File: config.mk
export PLATFORM = ihp-sg13g2
export DESIGN_NAME = dmem_arbiter
export DESIGN_NICKNAME = d
export VERILOG_FILES = /design/src/rtl/dmem_arbiter.sv
export SDC_FILE = /design/constraint.sdc
export NUM_CORES = 1
export LEC_CHECK = 0
export ABC_CLOCK_PERIOD_IN_PS = 1300
export BUFFER_PORTS_ARGS = -buffer_cell sg13g2_buf_2
export CAP_MARGIN = 15
export CELL_PAD_IN_SITES_DETAIL_PLACEMENT = 1
export CELL_PAD_IN_SITES_GLOBAL_PLACEMENT = 1
export CORE_MARGIN = 25
export CORE_UTILIZATION = 41
export DETAILED_ROUTE_END_ITERATION = 10
export GPL_ROUTABILITY_DRIVEN = 1
export PLACE_DENSITY = 0.84
export SLEW_MARGIN = 20
export SYNTH_ARGS = -nofsm -noshare
export SYNTH_HDL_FRONTEND = slang
export SYNTH_SLANG_ARGS = --single-unit
File: constraint.sdc
create_clock -name clock -period 1.3 [get_ports clock]
set_input_delay 0.065 -clock clock [delete_from_list [all_inputs] [get_ports clock]]
set_output_delay 0.065 -clock clock [all_outputs]
set_load 0.02 [all_outputs]
File: src/rtl/dmem_arbiter.sv
// dmem_arbiter: merges the two CPU data-memory lanes onto one single-ported
// downstream bus. Each lane owns a one-entry buffer; buffered requests are
// issued oldest-first and every response is routed back to its owner lane.
module dmem_arbiter #(
    parameter int ADDR_WIDTH = 32,
    parameter int DATA_WIDTH = 32,
    parameter int TIMEOUT    = 255
) (
    input  logic                    clock,
    input  logic                    reset,
    input  logic                    clear,
    input  logic                    lane0_valid,
    input  logic [ADDR_WIDTH-1:0]   lane0_addr,
    input  logic [DATA_WIDTH-1:0]   lane0_wdata,
    input  logic [DATA_WIDTH/8-1:0] lane0_wstrb,
    output logic                    lane0_ready,
    output logic [DATA_WIDTH-1:0]   lane0_rdata,
    output logic                    lane0_error,
    input  logic                    lane1_valid,
    input  logic [ADDR_WIDTH-1:0]   lane1_addr,
    input  logic [DATA_WIDTH-1:0]   lane1_wdata,
    input  logic [DATA_WIDTH/8-1:0] lane1_wstrb,
    output logic                    lane1_ready,
    output logic [DATA_WIDTH-1:0]   lane1_rdata,
    output logic                    lane1_error,
    output logic                    mem_valid,
    output logic [ADDR_WIDTH-1:0]   mem_addr,
    output logic [DATA_WIDTH-1:0]   mem_wdata,
    output logic [DATA_WIDTH/8-1:0] mem_wstrb,
    input  logic                    mem_ready,
    input  logic [DATA_WIDTH-1:0]   mem_rdata,
    input  logic                    mem_error,
    output logic                    busy,
    output logic                    overflow
);
    localparam int          STRB_WIDTH = DATA_WIDTH / 8;
    localparam logic [15:0] TMO_LAST   = 16'(TIMEOUT - 1);

    typedef enum logic [1:0] {S_IDLE, S_ISSUE, S_WAIT, S_ABORT} state_e;

    state_e                state_q;
    logic [1:0]            buf_v_q;
    logic [ADDR_WIDTH-1:0] buf_addr_q  [2];
    logic [DATA_WIDTH-1:0] buf_wdata_q [2];
    logic [STRB_WIDTH-1:0] buf_wstrb_q [2];
    logic                  age_q;       // 1: lane 1 holds the older request
    logic                  owner_q;     // lane whose request is on the bus
    logic [15:0]           tmo_cnt_q;
    logic                  mem_valid_q;
    logic [ADDR_WIDTH-1:0] mem_addr_q;
    logic [DATA_WIDTH-1:0] mem_wdata_q;
    logic [STRB_WIDTH-1:0] mem_wstrb_q;
    logic [1:0]            rsp_ready_q;
    logic [DATA_WIDTH-1:0] rsp_rdata_q [2];
    logic [1:0]            rsp_error_q;
    logic                  overflow_q;

    // Lane inputs gathered into arrays; clear drops any same-cycle pulse.
    logic [1:0]            in_v;
    logic [ADDR_WIDTH-1:0] in_addr  [2];
    logic [DATA_WIDTH-1:0] in_wdata [2];
    logic [STRB_WIDTH-1:0] in_wstrb [2];

    assign in_v        = {lane1_valid, lane0_valid} & {2{~clear}};
    assign in_addr[0]  = lane0_addr;
    assign in_addr[1]  = lane1_addr;
    assign in_wdata[0] = lane0_wdata;
    assign in_wdata[1] = lane1_wdata;
    assign in_wstrb[0] = lane0_wstrb;
    assign in_wstrb[1] = lane1_wstrb;

    logic                  tmo_hit;
    logic [1:0]            free;
    logic [1:0]            accept;
    logic                  ovf_set;
    logic                  start;
    logic                  sel;
    logic                  age_d;
    logic [ADDR_WIDTH-1:0] iss_addr;
    logic [DATA_WIDTH-1:0] iss_wdata;
    logic [STRB_WIDTH-1:0] iss_wstrb;

    // Classify this cycle's lane pulses and choose the next request to issue.
    always_comb begin
        // NOTE: every signal written here gets a default first, so no path can infer a latch.
        free    = 2'b00;
        tmo_hit = (state_q == S_WAIT) && !mem_ready && (tmo_cnt_q == TMO_LAST);
        if ((state_q == S_WAIT) && (mem_ready || tmo_hit)) free[owner_q] = 1'b1;
        // A lane's buffer being freed this cycle can take a new request at once.
        accept  = in_v & (~buf_v_q | free);
        ovf_set = |(in_v & buf_v_q & ~free);
        start   = (state_q == S_IDLE) && !clear && (|(buf_v_q | accept));
        // Buffered requests are older than incoming ones; same-cycle arrivals go lane 0 first.
        if (&buf_v_q)        sel = age_q;
        else if (buf_v_q[0]) sel = 1'b0;
        else if (buf_v_q[1]) sel = 1'b1;
        else                 sel = ~accept[0];
        if (buf_v_q[sel]) begin
            iss_addr  = buf_addr_q[sel];
            iss_wdata = buf_wdata_q[sel];
            iss_wstrb = buf_wstrb_q[sel];
        end else begin
            iss_addr  = in_addr[sel];
            iss_wdata = in_wdata[sel];
            iss_wstrb = in_wstrb[sel];
        end
        age_d = age_q;
        if (&accept)        age_d = 1'b0;
        else if (accept[0]) age_d = buf_v_q[1] && !free[1];
        else if (accept[1]) age_d = !(buf_v_q[0] && !free[0]);
    end

    // Buffers, issue FSM and registered lane/bus outputs.
    always_ff @(posedge clock or negedge reset) begin
        if (!reset) begin
            state_q     <= S_IDLE;
            buf_v_q     <= '0;
            age_q       <= 1'b0;
            owner_q     <= 1'b0;
            tmo_cnt_q   <= '0;
            mem_valid_q <= 1'b0;
            mem_addr_q  <= '0;
            mem_wdata_q <= '0;
            mem_wstrb_q <= '0;
            rsp_ready_q <= '0;
            rsp_error_q <= '0;
            overflow_q  <= 1'b0;
            // NOTE: the buffer payloads are reset too, so nothing undefined can reach an output.
            for (int i = 0; i < 2; i++) begin
                buf_addr_q[i]  <= '0;
                buf_wdata_q[i] <= '0;
                buf_wstrb_q[i] <= '0;
                rsp_rdata_q[i] <= '0;
            end
        end else begin
            // NOTE: non-blocking assignments throughout, so later defaults/overrides read old state.
            mem_valid_q <= 1'b0;
            rsp_ready_q <= '0;
            rsp_error_q <= '0;
            overflow_q  <= overflow_q | ovf_set;
            age_q       <= age_d;
            for (int i = 0; i < 2; i++) begin
                rsp_rdata_q[i] <= '0;
                if (clear) begin
                    buf_v_q[i] <= 1'b0;
                end else if (accept[i]) begin
                    buf_v_q[i]     <= 1'b1;
                    buf_addr_q[i]  <= in_addr[i];
                    buf_wdata_q[i] <= in_wdata[i];
                    buf_wstrb_q[i] <= in_wstrb[i];
                end else if (free[i]) begin
                    buf_v_q[i] <= 1'b0;
                end
            end

            case (state_q)
                S_IDLE: begin
                    if (start) begin
                        state_q     <= S_ISSUE;
                        owner_q     <= sel;
                        mem_valid_q <= 1'b1;
                        mem_addr_q  <= iss_addr;
                        mem_wdata_q <= iss_wdata;
                        mem_wstrb_q <= iss_wstrb;
                    end
                end
                S_ISSUE: begin
                    // A flush here lets the bus pulse finish but discards its response.
                    state_q <= clear ? S_ABORT : S_WAIT;
                end
                S_WAIT: begin
                    if (mem_ready) begin
                        tmo_cnt_q <= '0;
                        state_q   <= S_IDLE;
                        if (!clear) begin
                            rsp_ready_q[owner_q] <= 1'b1;
                            rsp_rdata_q[owner_q] <= mem_rdata;
                            rsp_error_q[owner_q] <= mem_error;
                        end
                    end else if (clear) begin
                        tmo_cnt_q <= '0;
                        state_q   <= S_ABORT;
                    end else if (tmo_hit) begin
                        tmo_cnt_q            <= '0;
                        state_q              <= S_ABORT;
                        rsp_ready_q[owner_q] <= 1'b1;
                        rsp_error_q[owner_q] <= 1'b1;
                    end else begin
                        tmo_cnt_q <= tmo_cnt_q + 16'd1;
                    end
                end
                S_ABORT: begin
                    if (mem_ready) state_q <= S_IDLE;
                end
                default: state_q <= S_IDLE;
            endcase
        end
    end

    assign lane0_ready = rsp_ready_q[0];
    assign lane0_rdata = rsp_rdata_q[0];
    assign lane0_error = rsp_error_q[0];
    assign lane1_ready = rsp_ready_q[1];
    assign lane1_rdata = rsp_rdata_q[1];
    assign lane1_error = rsp_error_q[1];
    assign mem_valid   = mem_valid_q;
    assign mem_addr    = mem_addr_q;
    assign mem_wdata   = mem_wdata_q;
    assign mem_wstrb   = mem_wstrb_q;
    assign busy        = (|buf_v_q) || (state_q != S_IDLE);
    assign overflow    = overflow_q;

endmodule

## After elaboration in Yosys (flattened, before gate mapping)

Index checks and enable logic that the tools add are counted.

- Latch bits: 0
- Bits in read-only memories: 0
- Word-level logic and storage cells: 143
- Register bits: 296
- Memories kept: 0
- Output and inout port bits: 139
- Bits in writable memories: 0

- Multiplexer cells: 63
- Eq/ne operators: 7
- Add/subtract/negate cells: 1
- Div/mod/pow operators: 0
- Magnitude comparators: 6
- Shift-type cells: 0
- Bitwise gates (word level): 15
- Reductions and logical operators: 30
- Multipliers: 0

Operators by type and width:

| kind | count |
|---|---|
| $mux 32 | 15 |
| $mux 64 | 3 |
| $and 64x64->64 | 1 |
| $mux 16 | 3 |
| $demux 32 s1 | 1 |
| $mux 2 | 14 |
| $mux 4 | 7 |
| $mux 1 | 18 |
| $add 16x1->16 const B | 1 |
| $eq 16x8->1 const B | 1 |
| $and 2x2->2 | 5 |
| $reduce_and 2->1 | 5 |
| $logic_and 1x1->1 | 9 |
| $reduce_bool 3->1 | 3 |
| $pmux 2 s4 | 1 |
| $reduce_or 2->1 | 3 |
| $logic_not 1->1 | 5 |
| $eq 2x2->1 const B | 2 |
| $ge 2x2->1 const B | 2 |
| $lt 1x2->1 const B | 2 |
| $ne 2x2->1 const B | 2 |
| $ne 4x4->1 const B | 1 |
| $not 1->2 | 2 |
| $not 2->2 | 2 |
| other kinds (11) | 14 |

## Longest topological paths before layout

Gate-level depths: netlist of run 1.

- Word-level depth: 17
- Depth in mapped cells: 10
- Gate-level depth less buffers: 5

## Least setup slack after synthesis of run 1

Ideal clock, no wire load.

- Kind: flip-flop to flip-flop
- From: register tmo_cnt_q[7]
- To: register buf_wdata_q[43] (netlist name)
- Clock period less this slack: 1.385 ns
- Required time: 1.182 ns
- Slack: -0.085 ns
- Arrival time: 1.267 ns
- Library setup time: 0.118 ns
- Cell stages (with the launch flop): 10
- Cell sequence: dfrbpq_1 > nand4_1 > nand3b_1 > buf_2 > o21ai_1 > nand3_1 > buf_4 > buf_16 > buf_16 > mux2_1

- Longest elaborated chain between the ends: 8

Ends and longest elaborated chain:

| item | RTL line | source |
|---|---|---|
| start: declaration | 48 | `logic [15:0] tmo_cnt_q;` |
| start signal: assignment | 189 | `tmo_cnt_q <= tmo_cnt_q + 16'd1;` |
| $eq 16x8->1 | 87 | `tmo_hit = (state_q == S_WAIT) && !mem_ready && (tmo_cnt_q == TMO_LAST);` |
| $logic_and 1x1->1 | 87 |  |
| $logic_or 1x1->1 | 88 | `if ((state_q == S_WAIT) && (mem_ready \|\| tmo_hit)) free[owner_q] = 1'b1;` |
| $logic_and 1x1->1 | 88 |  |
| $mux 2 | 88 |  |
| $or 2x2->2 | 90 | `accept = in_v & (~buf_v_q \| free);` |
| $and 2x2->2 | 90 |  |
| $reduce_and 2->1 (no source line) | -- |  |
| end signal: indexed assignment | 149 | `buf_wdata_q[i] <= in_wdata[i];` |
| end: declaration | 44 | `logic [DATA_WIDTH-1:0] buf_wdata_q [2];` |

Every way passes these cells.
A chain may end at the register's enable or synchronous reset.

## Final worst setup path of run 1

- From: register tmo_cnt_q[0]
- To: register buf_wdata_q[55] (netlist name)

The elaborated chain is that of the path after synthesis.

==> results_dict.tcl, run 1 <==
set metrics [dict create \
    outcome "finished, violations left" \
    violations "setup timing" \
    worstPathMaxFanout 5 \
    worstSetupStartpointType "flip-flop" \
    routedWlPerCell_um 42.1 \
    routedLengthmetal2_mm 43.3 \
    cp.required_ns 1.48 \
    cts-root-buf "buf_8" \
    insertion_delay_ns 0.31 \
    postRouteWirelength_mm 78.7 \
    power_density_nw_per_um2 925 \
    first_pass_iters 5 \
    start_util_pct 41.9 \
    avgViaCountPerCell 6.61 \
    yosysTopAreaCell "dfrbpq_1" \
    relSlewSlack_pct 86.0 \
    max_freq_ghz 0.691 \
    antenna_found_initial 0 \
    place_area_um2 29200 \
    drv_slew 0 \
    tightest_slew_ns 0.352 \
    min_period_ns 1.45 \
    vias 12400 \
    ioPinCount 314 \
    maxCapViolCount 0 \
    grt_pass1_vias 12900 \
    diodes 0 \
    r2r-end "buf_wdata_q[55]" \
    r2r_slack_ns -0.15 \
    wl_metal4_mm 2.73 \
    ys_ff_latch 296 \
    ant_nets 0 \
    ir_drop_uv 13700 \
    timing.rr.start "tmo_cnt_q[0]" \
    area_growth_pct 39.3 \
    synthTopCellsByArea "dfrbpq_1 58%, mux2_1 20%, o21ai_1 5.1%, a22oi_1 3.3%, nor2_1 2.6%" \
    synth.most_common_cell "dfrbpq_1" \
    synth_commonest_cells "296 x dfrbpq_1, 274 x mux2_1, 141 x o21ai_1" \
    h-tree-depth 3 \
    port_buffers 313 \
    coreArea_um2 59600 \
    numClockSinks 296 \
    finClkSkew_ns 0.0117 \
    path_class "reg2reg" \
    fp-row-count 64 \
    hold_end "buf_v_q[1]" \
    leakage_nw 1690 \
    holdPathStages 3 \
    holdCritStartpoint "lane1_valid" \
    hold_viol 0 \
    fin_nets 2043 \
    fp.dieH_um 297 \
    setup_viol 141 \
    yosysSeqAreaShare_pct 58.1 \
    period_share_pct 111 \
    dieWidth_um 297 \
    syn_area_um2 25000 \
    grt_max_degree 9 \
    yosys_warnings 1 \
    track_usage_pct 11.2 \
    rr_worst_depth 8 \
    drt_iter0_drc 902 \
    syn_area_per_cell_um2 21.3 \
    critPathArrivalTime_ns 1.63 \
    cp-end-kind "flip-flop" \
    hpwl_mm 50.6 \
    cts_buffers 46 \
    rsz0062_at_grt "true" \
    cts_tree "built" \
    die_area_um2 88000 \
    grt_pass1_wl_mm 111 \
    drc 0 \
    clk_pin_slew_ns 0.03 \
    synth_fp_nets 1346 \
    finalInstanceArea_um2 34800 \
    drv_fanout 0 \
    synth_top_area_share_pct 58.1 \
    tap_cells 0 \
    setup_slack_ns -0.147 \
    grt_overflow 0 \
    cts.path.max_buffers 3 \
    place.gp.congestion 0.610 \
    hold_ws_ns 0.0708 \
    ys_types 30 \
    drive_above_1_share_pct 26.3 \
    metal3_length_mm 32.7 \
    synth-main-ff-cell "dfrbpq_1" \
    synthCells 1171 \
    hold_path_class "in2reg" \
]
worst max-delay path by stage:
stage	from	end	slack, ns	cells past startpoint
after detailed placement	tmo_cnt_q[7]	buf_addr_q[5]	-0.16	8
final	tmo_cnt_q[0]	buf_wdata_q[55]	-0.15	8
after floorplan	tmo_cnt_q[7]	buf_wdata_q[43]	-0.07	9
after global routing	tmo_cnt_q[4]	buf_addr_q[20]	-0.21	8
after global placement	tmo_cnt_q[7]	buf_addr_q[0]	-0.11	8
after CTS	tmo_cnt_q[5]	rsp_error_q[1]	-0.03	8
routing by layer:
metal   GRT usage, %  vias up  share of wire, %
Metal1             -     5797                 -
Metal2          29.2     6233                55
Metal3          16.2      330                42
Metal4         0.536        0               3.5
Metal5             0        -                 0
flip-flops by register name, indices dropped and copies added, names as in the netlist, 4 cells and up:
name         count
buf_addr_q      64
buf_wdata_q     64
buf_wstrb_q      8
lane0_rdata     32
lane1_rdata     32
mem_addr        32
mem_wdata       32
mem_wstrb        4
tmo_cnt_q       16
kinds of logic (layout without fill, tap and decap cells):
kind of cell	Yosys count	after routing	share of synthesized area [%]
mux	274	274	19.9
flops	296	296	58.1
xor+xnor	8	8	0.465
compound gates	229	229	8.96
simple gates	259	259	8.84
buf+inv	105	803	3.69
layout make-up:
type / instances / area (um2)
fill: 3495 / 24800
sequential: 296 / 14500
multi-input combinational: 770 / 9600
timing repair buffer: 743 / 8560
clock buffer: 49 / 2030
inverter: 11 / 61.7
where the power goes:
part / switching [W] / internal (W)
sequential: 0.00117 / 0.0158
clock: 0.00288 / 0.00497
combinational: 0.00363 / 0.00370
cells in the final DEF, fill, tap and decap left out, drive strengths merged, types with 16 or more instances in the layout:
master and instances:
nand2 41, dlygate4sd3 170, nand3 16, dfrbpq 296, o21ai 141, buf 622
nand2b 70, mux2 274, nor2 88, a22oi 75
per-stage QoR:
stage               setup TNS, ns  utilization, %  power, W  setup slack, ns  instances
CTS                        -0.687            57.9    0.0316          -0.0320       1852
global placement            -6.40            49.0    0.0231           -0.115       1616
global route               -24.64            58.4    0.0332           -0.209       1869
finish                     -15.20            58.4    0.0322           -0.147       1869
floorplan                   -2.64               -    0.0205          -0.0671       1171
detailed placement         -13.77            49.0    0.0234           -0.160       1616
repair_timing:
| action | in CTS | in global routing |
|---|---|---|
| setup endpoints to repair | 184 | 224 |
| hold endpoints to repair | 201 | 1 |
| hold buffers | 169 | 1 |
| pin swaps | 10 | 20 |
| gates resized for setup | 45 | 30 |
| setup buffers | 18 | 20 |
critical path, stage by stage, from the launching register on:
cell	delay [ns]
dfrbpq_1	0.22
nor2b_1	0.17
nand3_1	0.18
o21ai_1	0.20
nand3_1	0.11
buf_4	0.13
buf_8	0.10
buf_8	0.08
mux2_1	0.14
(Power assumes the default switching activity.)
==> inputs of run 2 (changes only) <==
--- a/config.mk
+++ b/config.mk
@@ -5,16 +5,17 @@
 export SDC_FILE = /design/constraint.sdc
 export NUM_CORES = 1
 export LEC_CHECK = 0
+export ABC_AREA = 1
 export ABC_CLOCK_PERIOD_IN_PS = 1300
 export BUFFER_PORTS_ARGS = -buffer_cell sg13g2_buf_2
 export CAP_MARGIN = 15
 export CELL_PAD_IN_SITES_DETAIL_PLACEMENT = 1
 export CELL_PAD_IN_SITES_GLOBAL_PLACEMENT = 1
 export CORE_MARGIN = 25
-export CORE_UTILIZATION = 41
+export CORE_UTILIZATION = 39
 export DETAILED_ROUTE_END_ITERATION = 10
 export GPL_ROUTABILITY_DRIVEN = 1
-export PLACE_DENSITY = 0.84
+export PLACE_DENSITY = 0.83
 export SLEW_MARGIN = 20
 export SYNTH_ARGS = -nofsm -noshare
 export SYNTH_HDL_FRONTEND = slang
==> results_dict.tcl, run 2 <==
set metrics [dict create \
    outcome "finished, violations left" \
    violations "setup timing" \
    hold_path_class "in2async" \
    rr_worst_depth 13 \
    r2r_slack_ns -0.27 \
    die_area_um2 89500 \
    setup_viol 194 \
    rsz0062_at_grt "true" \
    critPathArrivalTime_ns 1.71 \
    synth_commonest_cells "296 x dfrbpq_1, 237 x nand2_1, 221 x o21ai_1" \
    synth_top_area_share_pct 59.9 \
    min_period_ns 1.57 \
    layout_common_cells "362 x buf_2, 293 x dfrbpq_1, 221 x o21ai_1, 191 x nand2_1, 184 x inv_1" \
    finClkSkew_ns 0.0156 \
    track_usage_pct 11.7 \
    final_cells 2169 \
    ant_nets 0 \
    utilization_pct 61.2 \
    cts_buffers 46 \
    grt_pass1_wl_mm 119 \
    critPathSlowestCell "dfrbpq_2" \
    h-tree-depth 3 \
    yosysSeqAreaShare_pct 59.9 \
    synthTopCellsByArea "dfrbpq_1 60%, o21ai_1 8.3%, nand2_1 7.1%, a22oi_1 5.8%, mux2_1 4.9%" \
    coreArea_um2 61100 \
    ioPinCount 314 \
    timing.rr.start "state_q[1]" \
    dpl.cell_count 1895 \
    tap_cells 0 \
    routedWlPerCell_um 41.2 \
    final_common_cell "buf_2" \
    fp-row-count 65 \
    drv_fanout 0 \
    place.gp.congestion 0.604 \
    yosysTopAreaCell "dfrbpq_1" \
    port_buffers 313 \
    numClockSinks 296 \
    synthCells 1393 \
    tightest_slew_ns 0.297 \
    syn_area_per_cell_um2 17.4 \
    maxCapViolCount 0 \
    area_growth_pct 54.4 \
    drive_above_1_share_pct 29.6 \
    multiInputGateArea_um2 7990 \
    cts_tree "built" \
    hpwl_mm 52.3 \
    cp-end-kind "flip-flop" \
    ir_drop_uv 11800 \
    grt_max_degree 9 \
    slowest_delay_ns 0.20 \
    ys_ff_latch 296 \
    cp_common_cell "nand2_2" \
    worstSetupStartpointType "flip-flop" \
    relSlewSlack_pct 88.1 \
    insertion_delay_ns 0.32 \
    clk_pin_slew_ns 0.03 \
    synth_fp_nets 1568 \
    cts-root-buf "buf_8" \
    postRouteWirelength_mm 89.3 \
    finalPower_w 0.0306 \
    max_freq_ghz 0.638 \
    dieWidth_um 299 \
    drv_slew 0 \
    ys_types 26 \
    drc 0 \
    power_density_nw_per_um2 818 \
    crit_chain "inv_4 > nor2_2 > nand2_2 > nor2_2 > nand3_1 > nand2_2 > nand3_1 > nand2_2 > nand2_2 > buf_16 > buf_16 > buf_16 > o21ai_1" \
    cp.required_ns 1.44 \
    cts.path.max_buffers 3 \
    fin_nets 2343 \
    drt_iter0_drc 1247 \
    post-place-ws_ns -0.154 \
    path_class "reg2reg" \
    yosys_warnings 1 \
    leakage_nw 1620 \
    fill_cells 3703 \
    first_pass_iters 5 \
    hold_viol 0 \
    grt_overflow 0 \
    diodes 0 \
    largestRegisters "buf_addr_q (64), buf_wdata_q (64)" \
    synth.most_common_cell "dfrbpq_1" \
    avgViaCountPerCell 6.60 \
    regArea_um2 14500 \
    antenna_found_initial 0 \
    syn_area_um2 24200 \
    worstPathMaxFanout 8 \
    r2r-end "buf_wdata_q[13]" \
    period_share_pct 121 \
    synth-main-ff-cell "dfrbpq_1" \
    setup_slack_ns -0.267 \
    start_util_pct 39.6 \
    vias 14300 \
    fp.dieH_um 299 \
    grt_pass1_vias 14200 \
]
-- run 2: changes by cell type after synthesis, sizes merged, moves of 66 or more --
cell    delta
nand2    +201
mux2     -209
inv      +182
o21ai     +80
nand2b    -66
nor3      +68
-- run 2: worst max-delay path: cells and delay by family (launching register included) --
| family | cells | cell delay, ns |
|---|---|---|
| buffers and inverters | 4 | 0.33 |
| DFF | 1 | 0.20 |
| AOI/OAI and AO/OA | 1 | 0.16 |
| and+or+nand+nor | 8 | 0.71 |
-- run 2: layout make-up --
type                            instances  share of cell area [%]
Inverter                              193                    2.92
Sequential cell                       296                    38.8
Clock buffer                           49                    5.42
Timing Repair Buffer                  827                    31.5
Multi-Input combinational cell        804                    21.4
-- run 2: how the worst max path moves through the flow --
stage                 start         endpoint  slack [ns]
2_1_floorplan    state_q[1]   buf_addr_q[10]        0.04
3_3_place_gp   tmo_cnt_q[6]   buf_addr_q[39]       -0.04
3_5_place_dp     state_q[1]  buf_wdata_q[61]       -0.15
4_1_cts          state_q[1]  buf_wdata_q[60]       -0.10
5_1_grt        tmo_cnt_q[7]  buf_wdata_q[13]       -0.39
6_report         state_q[1]  buf_wdata_q[13]       -0.27
-- run 2: metal layers --
metal,routed length [um],vias up,track usage [%]
Metal2,49400,7107,31.9
Metal5,43,-,0
Metal3,33400,743,15.9
Metal1,-,6462,-
Metal4,6400,9,0.665
-- run 2: cell families after synthesis --
family                    Yosys count  synth area share (%)
buffers and inverters             293                  8.31
muxes                              65                  4.87
xor gates and xnor gates            6                 0.360
DFF                               296                  59.9
and+or+nand+nor                   365                  11.8
AOI/OAI and AO/OA                 368                  14.8
-- run 2: what timing repair did --
| item | in CTS | in global routing |
|---|---|---|
| hold buffers | 170 | 1 |
| setup endpoints to repair | 196 | 281 |
| endpoints found under the hold margin | 205 | 1 |
| setup buffers | 35 | 41 |
| gates resized for setup | 110 | 190 |
| pin swaps | 31 | 81 |
-- run 2: power by group --
group          switching [W]  internal, W  total [W]
Combinational        0.00371      0.00322    0.00693
Clock                0.00291      0.00497    0.00787
Sequential          0.000887       0.0149     0.0158
Total                0.00751       0.0231     0.0306
-- run 2: through the flow --
| stage | setup TNS, ns | cell area [um2] | hold WS (ns) |
|---|---|---|---|
| floorplan | 0 | 24200 | 0.162 |
| global placement | -0.690 | 29300 | 0.230 |
| detailed placement | -10.54 | 29300 | 0.237 |
| CTS | -7.21 | 35400 | -0.0300 |
| global route | -46.31 | 37400 | 0.0172 |
| finish | -21.19 | 37400 | 0.0481 |
==> inputs of run 3 (changes only) <==
--- a/config.mk
+++ b/config.mk
@@ -11,7 +11,7 @@
 export CAP_MARGIN = 15
 export CELL_PAD_IN_SITES_DETAIL_PLACEMENT = 1
 export CELL_PAD_IN_SITES_GLOBAL_PLACEMENT = 1
-export CORE_MARGIN = 25
+export CORE_MARGIN = 20
 export CORE_UTILIZATION = 39
 export DETAILED_ROUTE_END_ITERATION = 10
 export GPL_ROUTABILITY_DRIVEN = 1
==> results_dict.tcl, run 3 (synthesis gave the netlist of run 2 again) <==
set metrics [dict create \
    grt_overflow 0 \
    ant_nets 0 \
    hold_path_class "in2reg" \
    clk_pin_slew_ns 0.03 \
    h-tree-depth 3 \
    fp.dieH_um 289 \
    grt_max_degree 9 \
    port_buffers 313 \
    path_class "reg2reg" \
    hpwl_mm 51.3 \
    postRouteWirelength_mm 84.1 \
    final_common_cell "buf_2" \
    r2r_slack_ns -0.23 \
    track_usage_pct 12.1 \
    place.gp.congestion 0.623 \
    grt_pass1_vias 14200 \
    largestRegisters "buf_addr_q (64), buf_wdata_q (64)" \
    fin_nets 2362 \
    metal3_length_mm 31.8 \
    tightest_slew_ns 0.273 \
    ioPinCount 314 \
    power_density_nw_per_um2 818 \
    setup_slack_ns -0.226 \
    place_area_um2 29600 \
    period_share_pct 117 \
    worstPathMaxFanout 7 \
    first_pass_iters 5 \
    relSlewSlack_pct 89.1 \
    setup_viol 176 \
    finalInstanceArea_um2 37000 \
    cts_tree "built" \
    coreArea_um2 61100 \
    leakage_nw 1630 \
    antenna_found_initial 0 \
    vias 14200 \
    maxCapViolCount 0 \
    min_period_ns 1.53 \
    insertion_delay_ns 0.31 \
    final_cells 2188 \
    cts-root-buf "buf_8" \
    cts.path.max_buffers 3 \
    die_area_um2 83600 \
    tap_cells 0 \
    numClockSinks 296 \
    drt_iter0_drc 1132 \
    area_growth_pct 52.6 \
    layout_common_cells "382 x buf_2, 294 x dfrbpq_1, 221 x o21ai_1, 186 x nand2_1, 184 x inv_1" \
    grt_pass1_wl_mm 117 \
    drive_above_1_share_pct 30.1 \
    fp-row-count 65 \
    finClkSkew_ns 0.00924 \
    max_freq_ghz 0.655 \
    drv_slew 0 \
    routedLengthmetal2_mm 47.5 \
    diodes 0 \
    outcome "finished, violations left" \
    wl_metal4_mm 4.69 \
    worstSetupStartpointType "flip-flop" \
    cp-end-kind "flip-flop" \
    ir_drop_uv 24100 \
    violations "setup timing" \
    start_util_pct 39.6 \
    avgViaCountPerCell 6.47 \
    dieWidth_um 289 \
    dpl.cell_count 1903 \
    rsz0062_at_grt "true" \
    critPathArrivalTime_ns 1.71 \
    drc 0 \
    drv_fanout 0 \
    cp.required_ns 1.49 \
    cts_buffers 46 \
    hold_viol 0 \
    routedWlPerCell_um 38.4 \
]
-- run 3: metrics by stage --
| stage | hold slack, ns | worst slack, ns | utilization [%] | total power (W) | setup TNS [ns] |
|---|---|---|---|---|---|
| after floorplan | 0.162 | 0.0432 | - | 0.0183 | 0 |
| after global placement | 0.231 | -0.0987 | 48.4 | 0.0207 | -4.00 |
| after detailed placement | 0.234 | -0.236 | 48.4 | 0.0210 | -11.43 |
| after CTS | -0.0417 | -0.0907 | 58.2 | 0.0292 | -5.82 |
| after global routing | 0.122 | -0.295 | 60.5 | 0.0311 | -36.05 |
| final | 0.133 | -0.226 | 60.5 | 0.0302 | -19.21 |
-- run 3: layout make-up --
cell class | count | area (um2)
fill | 3737 | 24100
sequential | 296 | 14500
timing repair buffer | 846 | 11300
multi-input combinational | 804 | 8010
clock buffer | 49 | 2030
inverter | 193 | 1080
-- run 3: worst max-delay path: stages (launching register included) --
cell and delay (ns):
dfrbpq_2 0.20, inv_4 0.03, nor2_2 0.08, nand2_2 0.08, nor2_2 0.07, nand3_1 0.12, nand2_2 0.07, nand3_1 0.14
nand2_2 0.07, nand2_2 0.08, buf_8 0.11, buf_16 0.08, buf_1 0.08, buf_8 0.08, nand2_1 0.05, o21ai_1 0.06
-- run 3: timing repair --
item / in CTS / in global routing
endpoints found under the hold margin: 204 / 2
setup endpoints to repair: 184 / 265
hold buffers: 169 / 2
setup buffers: 56 / 32
pin swaps: 27 / 50
resized for setup: 86 / 160
-- run 3: power breakdown --
| group | total [W] | switching [W] | internal [W] |
|---|---|---|---|
| clock | 0.00783 | 0.00286 | 0.00496 |
| combinational | 0.00663 | 0.00361 | 0.00302 |
| sequential | 0.0158 | 0.000861 | 0.0149 |
-- run 3: final timing paths --
path,startpoint,end,cells past startpoint
min in group asynchronous,reset,mem_wstrb[1],2
max,state_q[1],buf_wdata_q[41],15
max in group asynchronous,reset,tmo_cnt_q[12],5
min,clear,rsp_ready_q[0],3
max reg2reg,state_q[1],buf_wdata_q[41],15
min reg2reg,buf_addr_q[11],buf_addr_q[11],2
-- run 3: layer usage --
metal   GRT usage, %  share of wire [%]  vias to the layer above
Metal3          16.7                 38                      638
Metal1             -                  -                     6503
Metal2          32.7                 57                     7015
Metal4         0.844                5.6                        4
Metal5             0              0.013                        -
